File: src/rtl/target_seq_pkg.sv
// Shared types for the target power sequencer.
//   state_t  : sequencer state codes exposed on state_o
//   owner_t  : which agent currently owns the target pins
//   cyc_load : converts a cycle count into a timer load value (0 behaves as 1)
package target_seq_pkg;

  localparam int unsigned STATE_W = 3;
  localparam int unsigned OWNER_W = 2;

  typedef enum logic [STATE_W-1:0] {
    ST_OFF   = 3'd0,
    ST_RAMP  = 3'd1,
    ST_RESET = 3'd2,
    ST_RUN   = 3'd3,
    ST_DRAIN = 3'd4,
    ST_FAULT = 3'd5
  } state_t;

  typedef enum logic [OWNER_W-1:0] {
    OWN_NONE = 2'd0,
    OWN_GPIO = 2'd1,
    OWN_AVR  = 2'd2
  } owner_t;

  // The timer raises done when it reaches zero, so a state lasting n cycles loads n-1.
  function automatic int unsigned cyc_load(input int unsigned n);
    return (n == 32'd0) ? 32'd0 : n - 32'd1;
  endfunction

endpackage

File: src/rtl/seq_timer.sv
// Loadable down-counter shared by all timed sequencer phases.
//   clk, reset_n : clock, async active-low reset
//   load         : load load_val this cycle (takes priority over counting)
//   load_val     : value loaded; done_c fires load_val+1 cycles after the load edge
//   done_c       : combinational, high for one cycle when an armed count hits zero
module seq_timer #(
  parameter int unsigned CNT_W = 16
) (
  input  logic             clk,
  input  logic             reset_n,
  input  logic             load,
  input  logic [CNT_W-1:0] load_val,
  output logic             done_c
);

  logic [CNT_W-1:0] cnt;
  logic             armed;

  // Count down after a load; disarm once zero has been reported.
  always_ff @(posedge clk or negedge reset_n) begin
    if (!reset_n) begin
      cnt   <= '0;
      armed <= 1'b0;
    end else if (load) begin
      cnt   <= load_val;
      armed <= 1'b1;
    end else if (armed) begin
      if (cnt == '0) armed <= 1'b0;
      else           cnt   <= cnt - CNT_W'(1);
    end
  end

  assign done_c = armed && (cnt == '0);

endmodule

File: src/rtl/target_power_seq.sv
// Target connector power / reset / pin-ownership sequencer.
// Optional overcurrent handling is enabled with `define TARGET_SEQ_OVERCURRENT_EN.
//   clk, reset_n     : clock (clk_usb), async active-low reset
//   power_on_i       : target power request
//   avrprog_req_i    : AVR programmer requests nRST/MOSI/SCK
//   gpio_nrst_en_i   : GPIO requests nRST; gpio_nrst_i is the driven value
//   ocp_fault_i      : overcurrent fault (macro builds only)
//   target_npower_o  : 1 = target unpowered
//   pins_highz_o     : 1 = all target pins float
//   nrst_oe_o/nrst_o : nRST output enable and value
//   avr_grant_o      : AVR programmer owns the pins
//   gpio_grant_o     : GPIO owns nRST
//   state_o          : current state code
//   busy_o           : state is neither OFF nor RUN
//   fault_o          : overcurrent fault latched (tied 0 without the macro)
module target_power_seq
  import target_seq_pkg::*;
#(
  parameter int unsigned CNT_W     = 16,
  parameter int unsigned RAMP_CYC  = 1000,
  parameter int unsigned RST_CYC   = 100,
  parameter int unsigned DRAIN_CYC = 32,
  parameter int unsigned GAP_CYC   = 4
) (
  input  logic               clk,
  input  logic               reset_n,
  input  logic               power_on_i,
  input  logic               avrprog_req_i,
  input  logic               gpio_nrst_en_i,
  input  logic               gpio_nrst_i,
`ifdef TARGET_SEQ_OVERCURRENT_EN
  input  logic               ocp_fault_i,
`endif
  output logic               target_npower_o,
  output logic               pins_highz_o,
  output logic               nrst_oe_o,
  output logic               nrst_o,
  output logic               avr_grant_o,
  output logic               gpio_grant_o,
  output logic [STATE_W-1:0] state_o,
  output logic               busy_o,
  output logic               fault_o
);

  localparam logic [CNT_W-1:0] RAMP_LD  = CNT_W'(cyc_load(RAMP_CYC));
  localparam logic [CNT_W-1:0] RST_LD   = CNT_W'(cyc_load(RST_CYC));
  localparam logic [CNT_W-1:0] DRAIN_LD = CNT_W'(cyc_load(DRAIN_CYC));
  localparam logic [CNT_W-1:0] GAP_LD   = CNT_W'(cyc_load(GAP_CYC));

  state_t           state_q, state_d;
  owner_t           owner_q, owner_d, desired_c;
  logic             gap_q, gap_d;
  logic             tmr_load_c, tmr_done_c;
  logic [CNT_W-1:0] tmr_val_c;
  logic             npower_d, highz_d, oe_d, nrst_d, avr_d, gpio_d, busy_d;
`ifdef TARGET_SEQ_OVERCURRENT_EN
  logic             fault_d;
`endif

  seq_timer #(.CNT_W(CNT_W)) u_timer (
    .clk      (clk),
    .reset_n  (reset_n),
    .load     (tmr_load_c),
    .load_val (tmr_val_c),
    .done_c   (tmr_done_c)
  );

  // Next state, ownership, timer control and next registered outputs.
  always_comb begin
    state_d    = state_q;
    owner_d    = owner_q;
    gap_d      = gap_q;
    tmr_load_c = 1'b0;
    tmr_val_c  = '0;
    desired_c  = avrprog_req_i  ? OWN_AVR  :
                 gpio_nrst_en_i ? OWN_GPIO : OWN_NONE;

    case (state_q)
      ST_OFF: begin
        if (power_on_i) begin
          state_d    = ST_RAMP;
          tmr_load_c = 1'b1;
          tmr_val_c  = RAMP_LD;
        end
      end
      ST_RAMP, ST_RESET, ST_RUN: begin
        if (!power_on_i) begin
          state_d    = ST_DRAIN;
          tmr_load_c = 1'b1;
          tmr_val_c  = DRAIN_LD;
        end else if (state_q == ST_RAMP) begin
          if (tmr_done_c) begin
            state_d    = ST_RESET;
            tmr_load_c = 1'b1;
            tmr_val_c  = RST_LD;
          end
        end else if (state_q == ST_RESET) begin
          if (tmr_done_c) state_d = ST_RUN;
        end else if (gap_q) begin
          // Gap end takes whatever is requested now; mid-gap changes never restart it.
          if (tmr_done_c) begin
            owner_d = desired_c;
            gap_d   = 1'b0;
          end
        end else if (desired_c != owner_q) begin
          owner_d    = OWN_NONE;
          gap_d      = 1'b1;
          tmr_load_c = 1'b1;
          tmr_val_c  = GAP_LD;
        end
      end
      ST_DRAIN: begin
        // Power requests are ignored until OFF is reached.
        if (tmr_done_c) state_d = ST_OFF;
      end
      ST_FAULT: begin
        if (!power_on_i) state_d = ST_OFF;
      end
      default: state_d = ST_OFF;
    endcase

`ifdef TARGET_SEQ_OVERCURRENT_EN
    // Fault wins over everything else, including a simultaneous power-off.
    if (ocp_fault_i && (state_q inside {ST_RAMP, ST_RESET, ST_RUN, ST_DRAIN})) begin
      state_d    = ST_FAULT;
      tmr_load_c = 1'b0;
    end
`endif

    // Ownership only exists while running.
    if (state_d != ST_RUN) begin
      owner_d = OWN_NONE;
      gap_d   = 1'b0;
    end

    npower_d = 1'b1;
    highz_d  = 1'b1;
    oe_d     = 1'b0;
    nrst_d   = 1'b1;
    avr_d    = 1'b0;
    gpio_d   = 1'b0;
    busy_d   = (state_d != ST_OFF) && (state_d != ST_RUN);
`ifdef TARGET_SEQ_OVERCURRENT_EN
    fault_d  = (state_d == ST_FAULT);
`endif

    case (state_d)
      ST_RAMP, ST_DRAIN: npower_d = 1'b0;
      ST_RESET: begin
        npower_d = 1'b0;
        highz_d  = 1'b0;
        oe_d     = 1'b1;
        nrst_d   = 1'b0;
      end
      ST_RUN: begin
        npower_d = 1'b0;
        highz_d  = 1'b0;
        case (owner_d)
          OWN_GPIO: begin
            oe_d   = 1'b1;
            nrst_d = gpio_nrst_i;
            gpio_d = 1'b1;
          end
          // AVR pins are driven at the top level from the USB SPI path.
          OWN_AVR: avr_d = 1'b1;
          default: ;
        endcase
      end
      default: ;
    endcase
  end

  // State and registered outputs.
  always_ff @(posedge clk or negedge reset_n) begin
    if (!reset_n) begin
      state_q         <= ST_OFF;
      owner_q         <= OWN_NONE;
      gap_q           <= 1'b0;
      target_npower_o <= 1'b1;
      pins_highz_o    <= 1'b1;
      nrst_oe_o       <= 1'b0;
      nrst_o          <= 1'b1;
      avr_grant_o     <= 1'b0;
      gpio_grant_o    <= 1'b0;
      busy_o          <= 1'b0;
    end else begin
      state_q         <= state_d;
      owner_q         <= owner_d;
      gap_q           <= gap_d;
      target_npower_o <= npower_d;
      pins_highz_o    <= highz_d;
      nrst_oe_o       <= oe_d;
      nrst_o          <= nrst_d;
      avr_grant_o     <= avr_d;
      gpio_grant_o    <= gpio_d;
      busy_o          <= busy_d;
    end
  end

  assign state_o = state_q;

`ifdef TARGET_SEQ_OVERCURRENT_EN
  // Fault flag follows FAULT state entry/exit.
  always_ff @(posedge clk or negedge reset_n) begin
    if (!reset_n) fault_o <= 1'b0;
    else          fault_o <= fault_d;
  end
`else
  assign fault_o = 1'b0;
`endif

endmodule

File: config.mk
export PLATFORM = ihp-sg13g2
export DESIGN_NAME = target_power_seq
export DESIGN_NICKNAME = d
export VERILOG_FILES = /design/src/rtl/target_seq_pkg.sv /design/src/rtl/seq_timer.sv /design/src/rtl/target_power_seq.sv
export SDC_FILE = /design/constraint.sdc
export NUM_CORES = 1
export LEC_CHECK = 0
export BUFFER_PORTS_ARGS = -buffer_cell sg13g2_buf_2
export CELL_PAD_IN_SITES_DETAIL_PLACEMENT = 1
export CELL_PAD_IN_SITES_GLOBAL_PLACEMENT = 1
export CORE_ASPECT_RATIO = 0.7
export CORE_MARGIN = 20
export CORE_UTILIZATION = 35
export DETAILED_ROUTE_END_ITERATION = 8
export HOLD_SLACK_MARGIN = 0.1
export PLACE_DENSITY_LB_ADDON = 0.1
export REMOVE_ABC_BUFFERS = 1
export SLEW_MARGIN = 25
export SYNTH_ARGS = -nofsm -noshare
export SYNTH_HDL_FRONTEND = slang
export SYNTH_SLANG_ARGS = --single-unit
File: constraint.sdc
create_clock -name clk -period 1.5 [get_ports clk]
set_clock_uncertainty 0.2 [all_clocks]
set_input_delay 0.15 -clock clk [delete_from_list [all_inputs] [get_ports clk]]
set_output_delay 0.15 -clock clk [all_outputs]
set_load 0.02 [all_outputs]
==> flow_summary.toml, run 1 <==
[timing]
timing.final.crit_share_pct = 110.2
rsz0062_at_grt = "true"
fmax_ghz = 0.6052
finalCriticalPeriod_ps = 1652
setup_viol = 25
tightest_slew_ps = 309.8
fin_ws_ps = -152.4
drv_slew = 0
hold_viol_final = 0
slew_headroom_pct = 87.64
drv_fanout = 0

[global_route]
overflow = 0
grt_pass1_vias = 2013
grt_first_pass_wirelength_um = 12880
grt_max_degree = 9
grt.total_usage_pct = 6.249
antenna_found_initial = 0

[detailed_routing]
final_antenna_net_count = 0
drtPass1Iterations = 4
drt-metal2-wl_um = 4565
metal4WireLength_um = 192
dr.first_iter.drc_count = 116
drc = 0
avgRoutedWirePerCell_um = 26.26
vias = 1991
routed-wl-metal3_um = 3750
via_per_inst = 6.145
wl_um = 8508

[clocking]
worst_skew_pair.late_latency_ps = 220
clkTransAtPathRegs_ps = 40
cts.path.max_buffers = 2
cts_root_buffer = "buf_4"
cts_tree = "built"
cts.sinks = 30
cts_buffers = 9
h-tree-depth = 3

[yosys]
yosysWarningCount = 1
synth.avg_cell_area_um2 = 15.04
synth_seq_area_share_pct = 45.66
synth-main-ff-cell = "dfrbpq_1"
synth_cell_type_count = 35
synth.cell_area_um2 = 3219
synth_cells = 214
synth_seq_cells = 30

[outcome]
violations = "negative setup slack"
outcome = "finished with violations"

[placed_design]
place_hpwl_um = 6424
post_dp_cell_area_um2 = 3799
port_buffers = 15
pre_cts_slack_ps = -113.3
gp_congestion = 0.4726

[worst_setup_path]
path_max_fanout = 3
worst_setup_path_end_kind = "flop"
critical_path_arrival_ps = 1560
critPathKind = "flop to flop"
cp.required_ps = 1410
startpoint_type = "flop"

[power_and_ir_drop]
p_per_area_nw_per_um2 = 606.7
power.total_mw = 2.625
p_leak_nw = 258.6
ir_drop_uv = 7345

[floorplanning]
fp-row-count = 20
taps = 0
die_y_um = 120.2
die_w_um = 154.6
start_util_pct = 37.27
core-area_um2 = 8637
ioPinCount = 17
dieArea_um2 = 18590

[worst_hold_path]
hold_path.class = "flop to flop"

[finish]
design_area_um2 = 4327
drive_gt1_share_pct = 24.38
syn_to_final_growth_pct = 34.44
nFillCells = 619
diodes = 0
final_core_util_pct = 50.11
fin_nets = 330
mostFrequentLayoutCell = "buf_1"
layout_common_cells = "67 x buf_1, 30 x buf_2, 26 x dfrbpq_1"

[job]
max-cap-violations = 0
==> flip-flops by register name (all words and copies together) (netlist names) <==
name and count:
gap_q 1, owner_q 2, gpio_grant_o 1, pins_highz_o 1
u_timer.armed 1, busy_o 1, target_npower_o 1, u_timer.cnt 16
state_o 3, nrst_o 1, nrst_oe_o 1, avr_grant_o 1
==> per-stage QoR <==
stage	hold WS (ps)	instances	setup TNS, ps
2_1_floorplan	47.01	208	-463.7
5_1_grt	147.2	324	-4625
6_report	120.6	324	-2039
3_5_place_dp	107.2	287	-941.2
4_1_cts	120.5	311	-1125
3_3_place_gp	97.80	287	-288.2
==> critical path, cell delays in order, from the launching register on <==
cell and delay (ps):
dfrbpq_2 190, nor4_2 210, buf_2 140, and3_1 130, buf_1 80, nand3_1 100
buf_4 110, buf_1 80, a21oi_2 80, nor2b_2 110, a21o_1 100
==> cells in the mapped netlist (4+ instances only) <==
cell type	number	area, µm²
o21ai_1	24	217.7
a21oi_1	13	117.9
inv_1	14	76.20
or2_1	5	45.36
nor2b_1	7	63.50
nor2_1	15	108.9
nand3_1	12	108.9
nand2b_1	6	54.43
a22oi_1	4	43.39
nor3_1	14	127.0
dfrbpq_1	30	1470
and2_1	4	36.29
a221oi_1	5	72.58
nand2_1	17	123.4
xnor2_1	4	58.06
nor4_1	4	43.55
nand4_1	4	43.55
buf_1	5	36.29
==> power by group <==
group          internal, mW  switching, mW
Combinational         0.340          0.481
Clock                 0.223          0.202
Sequential             1.30         0.0757
Total                  1.87          0.759
==> layout make-up <==
class                           instances  area [µm²]  share of cell area [%]
Clock inverter                          2       10.89                  0.2516
Timing Repair Buffer                  105       899.9                   20.80
Tie cell                                1       7.258                  0.1677
Sequential cell                        30        1477                   34.13
Inverter                               15       87.09                   2.013
Multi-Input combinational cell        162        1715                   39.62
Clock buffer                            9       130.6                   3.019
==> kinds of logic (layout without fill, tap and decap cells) <==
logic type / after synthesis / count (layout) / share of synthesized area, %
other: 1 / 1 / 0.2255
buffers and inverters: 21 / 131 / 4.115
AND/OR/NAND/NOR: 109 / 109 / 32.81
XOR/XNOR: 4 / 4 / 1.804
flip-flops: 30 / 30 / 45.66
AO/OA/AOI/OAI: 48 / 48 / 14.82
multiplexers: 1 / 1 / 0.5637
==> layer usage <==
metal	GRT usage [%]	share of wire [%]	vias to the layer above
Metal1	-	-	1004
Metal3	10.10	44	39
Metal4	0	2.3	0
Metal2	15.64	54	948
Metal5	0	0	-
==> repair_timing <==
| item | in CTS | in global routing |
|---|---|---|
| setup buffers | 10 | 14 |
| endpoints found under the hold margin | 8 | 0 |
| setup endpoints to repair | 20 | 29 |
| hold buffers | 4 | 0 |
| gates resized for setup | 13 | 21 |
| gates cloned | 0 | 0 |
| pin swaps | 11 | 23 |
==> final timing paths <==
| kind | from | to | slack (ps) | cells after the start |
|---|---|---|---|---|
| hold / removal | u_timer.cnt[12]$_DFFE_PN0P_ | u_timer.cnt[12]$_DFFE_PN0P_ | 120 | 2 |
| hold reg to reg | u_timer.cnt[12]$_DFFE_PN0P_ | u_timer.cnt[12]$_DFFE_PN0P_ | 120 | 2 |
| setup / recovery | u_timer.cnt[2]$_DFFE_PN0P_ | nrst_o$_DFF_PN1_ | -150 | 10 |
| min in group asynchronous | reset_n | avr_grant_o$_DFF_PN0_ | 330 | 2 |
| max in group asynchronous | reset_n | u_timer.cnt[13]$_DFFE_PN0P_ | 440 | 3 |
| setup reg to reg | u_timer.cnt[2]$_DFFE_PN0P_ | nrst_o$_DFF_PN1_ | -150 | 10 |
Power figures use the tool's default switching activity.
==> run 2, diff against run 1 <==
--- a/config.mk
+++ b/config.mk
@@ -5,6 +5,7 @@
 export SDC_FILE = /design/constraint.sdc
 export NUM_CORES = 1
 export LEC_CHECK = 0
+export ABC_AREA = 1
 export BUFFER_PORTS_ARGS = -buffer_cell sg13g2_buf_2
 export CELL_PAD_IN_SITES_DETAIL_PLACEMENT = 1
 export CELL_PAD_IN_SITES_GLOBAL_PLACEMENT = 1
@@ -15,7 +16,7 @@
 export HOLD_SLACK_MARGIN = 0.1
 export PLACE_DENSITY_LB_ADDON = 0.1
 export REMOVE_ABC_BUFFERS = 1
-export SLEW_MARGIN = 25
+export SLEW_MARGIN = 20
 export SYNTH_ARGS = -nofsm -noshare
 export SYNTH_HDL_FRONTEND = slang
 export SYNTH_SLANG_ARGS = --single-unit
==> flow_summary.toml, run 2 <==
[floorplanning]
start_util_pct = 36.75
fp-row-count = 19
taps = 0
die_y_um = 115.0
die_w_um = 147.1
ioPinCount = 17
core-area_um2 = 7653
dieArea_um2 = 16920

[power_and_ir_drop]
p_leak_nw = 211.3
p_per_area_nw_per_um2 = 672.6
ir_drop_uv = 8327
power.total_mw = 2.739

[finish]
fin_nets = 327
drive_gt1_share_pct = 21.81
syn_to_final_growth_pct = 44.77
layout_common_cells = "88 x buf_1, 32 x inv_1, 28 x dfrbpq_1"
mostFrequentLayoutCell = "buf_1"
final_core_util_pct = 53.20
largest_reg_flops = 16
diodes = 0
largest_register = "u_timer.cnt"

[clocking]
cts.sinks = 30
h-tree-depth = 3
worst_skew_pair.late_latency_ps = 220
cts_buffers = 9
cts_tree = "built"
cts.path.max_buffers = 2
clkTransAtPathRegs_ps = 40
cts_root_buffer = "buf_4"

[yosys]
synth_seq_cells = 30
yosysWarningCount = 1
synth.avg_cell_area_um2 = 14.96
synth-main-ff-cell = "dfrbpq_1"
synth_cells = 188
synthTopCellsByCount = "34 x inv_1, 30 x dfrbpq_1, 26 x nand2_1"
synth_area_leaders = "dfrbpq_1 52%, nand2_1 6.7%, inv_1 6.6%, nand3_1 3.9%, o21ai_1 3.9%"
synth_cell_type_count = 27
yosys.area.top_type = "dfrbpq_1"
yosysTopAreaCellShare_pct = 52.26
synth_seq_area_share_pct = 52.26
synth_most_common_cell = "inv_1"
synth.cell_area_um2 = 2812

[worst_setup_path]
cp.required_ps = 1400
critPathKind = "flop to flop"
critical_path_arrival_ps = 1870
startpoint_type = "flop"
cpMaxStageDelayCell = "dfrbpq_2"
worst_setup_path_end_kind = "flop"
critPathMostFrequentCell = "buf_2"
path_max_fanout = 5
path_cells = "nor2_2, nand4_1, buf_2, nor3_2, nand4_1, buf_2, nor3_2, buf_2, nand3_1, nand2_1, nand2_1, nand3_1, buf_4, buf_1, nand2_2, buf_1, nor2b_1"
cp_slowest_stage_delay_ps = 190

[timing]
fin_ws_ps = -468.1
rsz0062_at_grt = "true"
timing.final.crit_share_pct = 131.2
holdWs_ps = 119.5
finalCriticalPeriod_ps = 1968
slew_headroom_pct = 88.07
tightest_slew_ps = 299.0
hold_viol_final = 0
drv_slew = 0
setup_viol = 30
tns_ps = -12190
drv_fanout = 0
fmax_ghz = 0.5081

[worst_hold_path]
hold_path.class = "input pin to flop"

[outcome]
violations = "negative setup slack"
outcome = "finished with violations"

[detailed_routing]
avgRoutedWirePerCell_um = 22.70
final_antenna_net_count = 0
drtPass1Iterations = 4
via_per_inst = 5.393
drc = 0
wl_um = 7288
dr.first_iter.drc_count = 106
vias = 1731

[global_route]
overflow = 0
grt_first_pass_wirelength_um = 11480
grt_max_degree = 9
grt.total_usage_pct = 6.102
grt_pass1_vias = 1841
antenna_found_initial = 0

[placed_design]
gp_congestion = 0.4921
place_hpwl_um = 5276
port_buffers = 15
pre_cts_slack_ps = -581.9

[job]
max-cap-violations = 0
-- run 2: cell types whose count changed after synthesis, moves of 4 or more --
cell	change
nand2_1	+9
a221oi_1	-5
buf_1	-4
or2_1	-4
o21ai_1	-12
inv_1	+20
nor3_1	-7
-- run 2: repair_timing --
action | in CTS | in global routing
endpoints found under the hold margin | 5 | 0
setup buffers | 23 | 11
endpoints found under the setup margin | 30 | 30
hold buffers | 2 | 0
gates resized for setup | 17 | 27
pin swaps | 4 | 14
-- run 2: power by group --
group | internal, mW | total (mW) | switching (mW)
Clock | 0.223 | 0.422 | 0.199
Sequential | 1.33 | 1.38 | 0.0513
Combinational | 0.423 | 0.939 | 0.516
Total | 1.97 | 2.74 | 0.766
-- run 2: path summary, 6_finish.rpt --
check	start	end	slack, ps	depth (start not counted)
max	u_timer.cnt[1]$_DFFE_PN0P_	busy_o$_DFF_PN0_	-470	17
min	power_on_i	pins_highz_o$_DFF_PN1_	120	5
max reg2reg	u_timer.cnt[1]$_DFFE_PN0P_	busy_o$_DFF_PN0_	-470	17
min reg2reg	u_timer.cnt[14]$_DFFE_PN0P_	u_timer.cnt[14]$_DFFE_PN0P_	160	2
max in group asynchronous	reset_n	nrst_oe_o$_DFF_PN0_	450	3
min in group asynchronous	reset_n	state_o[0]$_DFF_PN0_	350	2
-- run 2: layout make-up --
| cell class | instances | area (µm²) |
|---|---|---|
| Timing Repair Buffer | 124 | 1072 |
| Clock buffer | 9 | 130.6 |
| Tie cell | 1 | 7.258 |
| Multi-Input combinational cell | 120 | 1174 |
| Sequential cell | 30 | 1473 |
| Clock inverter | 2 | 10.89 |
| Inverter | 35 | 203.2 |
| Fill cell | 565 | 3582 |
-- run 2: per-layer routing --
layer / share of wire (%) / up-vias / wire length, µm / GRT usage [%]
Metal2: 54 / 802 / 3959 / 15.61
Metal5: 0 / - / 0 / 0
Metal4: 1.9 / 0 / 138 / 0.08671
Metal1: - / 900 / - / -
Metal3: 44 / 29 / 3190 / 9.621
-- run 2: through the flow --
stage | instance area (µm²) | std cells
floorplan | 2791 | 186
global placement | 3511 | 281
detailed placement | 3511 | 281
CTS | 3910 | 315
global route | 4072 | 321
finish | 4072 | 321
-- run 2: cells by family (layout without fill, tap and decap cells) --
| logic type | count (synthesis) | after routing | synth area share (%) |
|---|---|---|---|
| compound gates | 31 | 31 | 10.77 |
| flops | 30 | 30 | 52.26 |
| xor+xnor | 7 | 7 | 3.613 |
| buf+inv | 37 | 170 | 7.614 |
| simple gates | 82 | 82 | 25.49 |
| other cells | 1 | 1 | 0.2581 |
-- run 2: critical path, delay by kind of cell (launching register included) --
| kind | cells | cell delay (ps) |
|---|---|---|
| buffers and inverters | 6 | 610 |
| flip-flops | 1 | 190 |
| AND/OR/NAND/NOR | 11 | 850 |
==> run 3, diff against run 2 <==
--- a/config.mk
+++ b/config.mk
@@ -6,13 +6,13 @@
 export NUM_CORES = 1
 export LEC_CHECK = 0
 export ABC_AREA = 1
-export BUFFER_PORTS_ARGS = -buffer_cell sg13g2_buf_2
 export CELL_PAD_IN_SITES_DETAIL_PLACEMENT = 1
 export CELL_PAD_IN_SITES_GLOBAL_PLACEMENT = 1
 export CORE_ASPECT_RATIO = 0.7
 export CORE_MARGIN = 20
 export CORE_UTILIZATION = 35
 export DETAILED_ROUTE_END_ITERATION = 8
+export DONT_BUFFER_PORTS = 1
 export HOLD_SLACK_MARGIN = 0.1
 export PLACE_DENSITY_LB_ADDON = 0.1
 export REMOVE_ABC_BUFFERS = 1
==> flow_summary.toml, run 3 (synthesized netlist as in run 2, its figures left out) <==
[placed_design]
place_hpwl_um = 5014
post_dp_cell_area_um2 = 3400
gp_congestion = 0.4887
port_buffers = 0

[detailed_routing]
via_per_inst = 5.425
drtPass1Iterations = 4
vias = 1736
final_antenna_net_count = 0
wl_um = 7635
drc = 0
dr.first_iter.drc_count = 68
avgRoutedWirePerCell_um = 23.86

[floorplanning]
fp-row-count = 19
die_w_um = 147.1
start_util_pct = 36.75
dieArea_um2 = 16920
die_y_um = 115.0
taps = 0
core-area_um2 = 7653
ioPinCount = 17

[worst_setup_path]
cpMaxStageDelayCell = "dfrbpq_2"
path_max_fanout = 3
startpoint_type = "flop"
r2r_start = "u_timer.cnt[0]$_DFFE_PN0P_"
timing.rr.end = "nrst_o$_DFF_PN1_"
path_cells = "nor2_2, nand4_1, buf_2, nor3_2, nand4_1, nor3_2, buf_2, nand3_1, nand2_1, nor2b_1, nor2_2, nand4_1, a21oi_1"
critical_path_arrival_ps = 1900
worst_setup_path_end_kind = "flop"
critPathMostFrequentCell = "nand4_1"
regToRegSetupSlack_ps = -520
critPathKind = "flop to flop"
cp.required_ps = 1380
cp_slowest_stage_delay_ps = 190
r2r_cells = 13

[timing]
fmax_ghz = 0.4943
holdWs_ps = -97.13
timing.final.crit_share_pct = 134.9
finalCriticalPeriod_ps = 2023
slew_headroom_pct = 85.42
tns_ps = -11640
drv_fanout = 0
drv_slew = 0
rsz0062_at_grt = "true"
fin_ws_ps = -522.9
hold_viol_final = 1
setup_viol = 30
tightest_slew_ps = 365.5

[worst_hold_path]
holdPathEnd = "nrst_o$_DFF_PN1_"
hp-start = "gpio_nrst_i"
hold_path.class = "input pin to flop"
worstHoldPathCells = 2

[finish]
fin_nets = 326
mostFrequentLayoutCell = "buf_1"
largest_reg_flops = 16
largest_register = "u_timer.cnt"
nFillCells = 572
drive_gt1_share_pct = 18.75
layout_common_cells = "97 x buf_1, 34 x inv_1, 29 x dfrbpq_1"
diodes = 0
syn_to_final_growth_pct = 46.58
design_area_um2 = 4122

[outcome]
outcome = "finished with violations"
violations = "negative hold slack, negative setup slack"

[global_route]
grt_max_degree = 31
grt_first_pass_wirelength_um = 11640
antenna_found_initial = 0
overflow = 0
grt.total_usage_pct = 6.326
grt_pass1_vias = 1927

[clocking]
cts_buffers = 9
cts.path.max_buffers = 2
worst_skew_pair.late_latency_ps = 220
clkTransAtPathRegs_ps = 40
h-tree-depth = 3
cts.sinks = 30
hold_buffers = 4
cts_root_buffer = "buf_4"
cts_tree = "built"

[power_and_ir_drop]
power.total_mw = 2.844
ir_drop_uv = 6879
p_per_area_nw_per_um2 = 690.0
p_leak_nw = 205.5

[job]
max-cap-violations = 0
-- run 3: worst max-delay path: cells and delay by family, from the launching register on --
kind,cells,cell delay (ps)
AND/OR/NAND/NOR,10,1090
buffers and inverters,2,230
flip-flops,1,190
AO/OA/AOI/OAI,1,150
-- run 3: stage by stage --
| stage | util (%) | instances | setup slack [ps] |
|---|---|---|---|
| 2_1_floorplan | - | 186 | -393.0 |
| 3_3_place_gp | 44.43 | 269 | -462.3 |
| 3_5_place_dp | 44.43 | 269 | -542.0 |
| 4_1_cts | 50.78 | 310 | -396.8 |
| 5_1_grt | 53.86 | 320 | -689.0 |
| 6_report | 53.86 | 320 | -522.9 |
-- run 3: where the power goes --
part / total (mW) / switching (mW) / internal, mW
clock: 0.424 / 0.201 / 0.223
sequential: 1.39 / 0.0659 / 1.32
combinational: 1.03 / 0.524 / 0.505
-- run 3: routing by layer --
| metal | vias up | wire (µm) | global-route usage (%) |
|---|---|---|---|
| Metal2 | 817 | 4029 | 14.62 |
| Metal3 | 22 | 3494 | 11.07 |
| Metal5 | - | 0 | 0 |
| Metal1 | 897 | - | - |
| Metal4 | 0 | 112 | 0.1156 |
-- run 3: cell type report --
cell class                 count  area [µm²]  share of cell area [%]
timing repair buffer         123        1094                   26.54
clock inverter                 2       10.89                  0.2641
multi-input combinational    120        1201                   29.14
tie                            1       7.258                  0.1761
sequential                    30        1471                   35.70
clock buffer                   9       130.6                   3.169
inverter                      35       206.8                   5.018
-- run 3: how the worst max path moves through the flow --
stage,slack (ps),from,endpoint,cells past startpoint
CTS,-400,u_timer.cnt[0]$_DFFE_PN0P_,nrst_o$_DFF_PN1_,15
floorplan,-390,u_timer.cnt[0]$_DFFE_PN0P_,u_timer.cnt[2]$_DFFE_PN0P_,12
global placement,-460,u_timer.cnt[0]$_DFFE_PN0P_,owner_q[1]$_DFF_PN0_,14
global route,-690,u_timer.cnt[0]$_DFFE_PN0P_,nrst_o$_DFF_PN1_,13
finish,-520,u_timer.cnt[0]$_DFFE_PN0P_,nrst_o$_DFF_PN1_,13
detailed placement,-540,u_timer.cnt[0]$_DFFE_PN0P_,owner_q[0]$_DFF_PN0_,14
-- run 3: timing repair --
item | in CTS | in global routing
endpoints found under the setup margin | 30 | 30
pin swaps | 10 | 15
setup buffers | 42 | 7
hold endpoints to repair | 45 | 6
gates resized for setup | 21 | 27
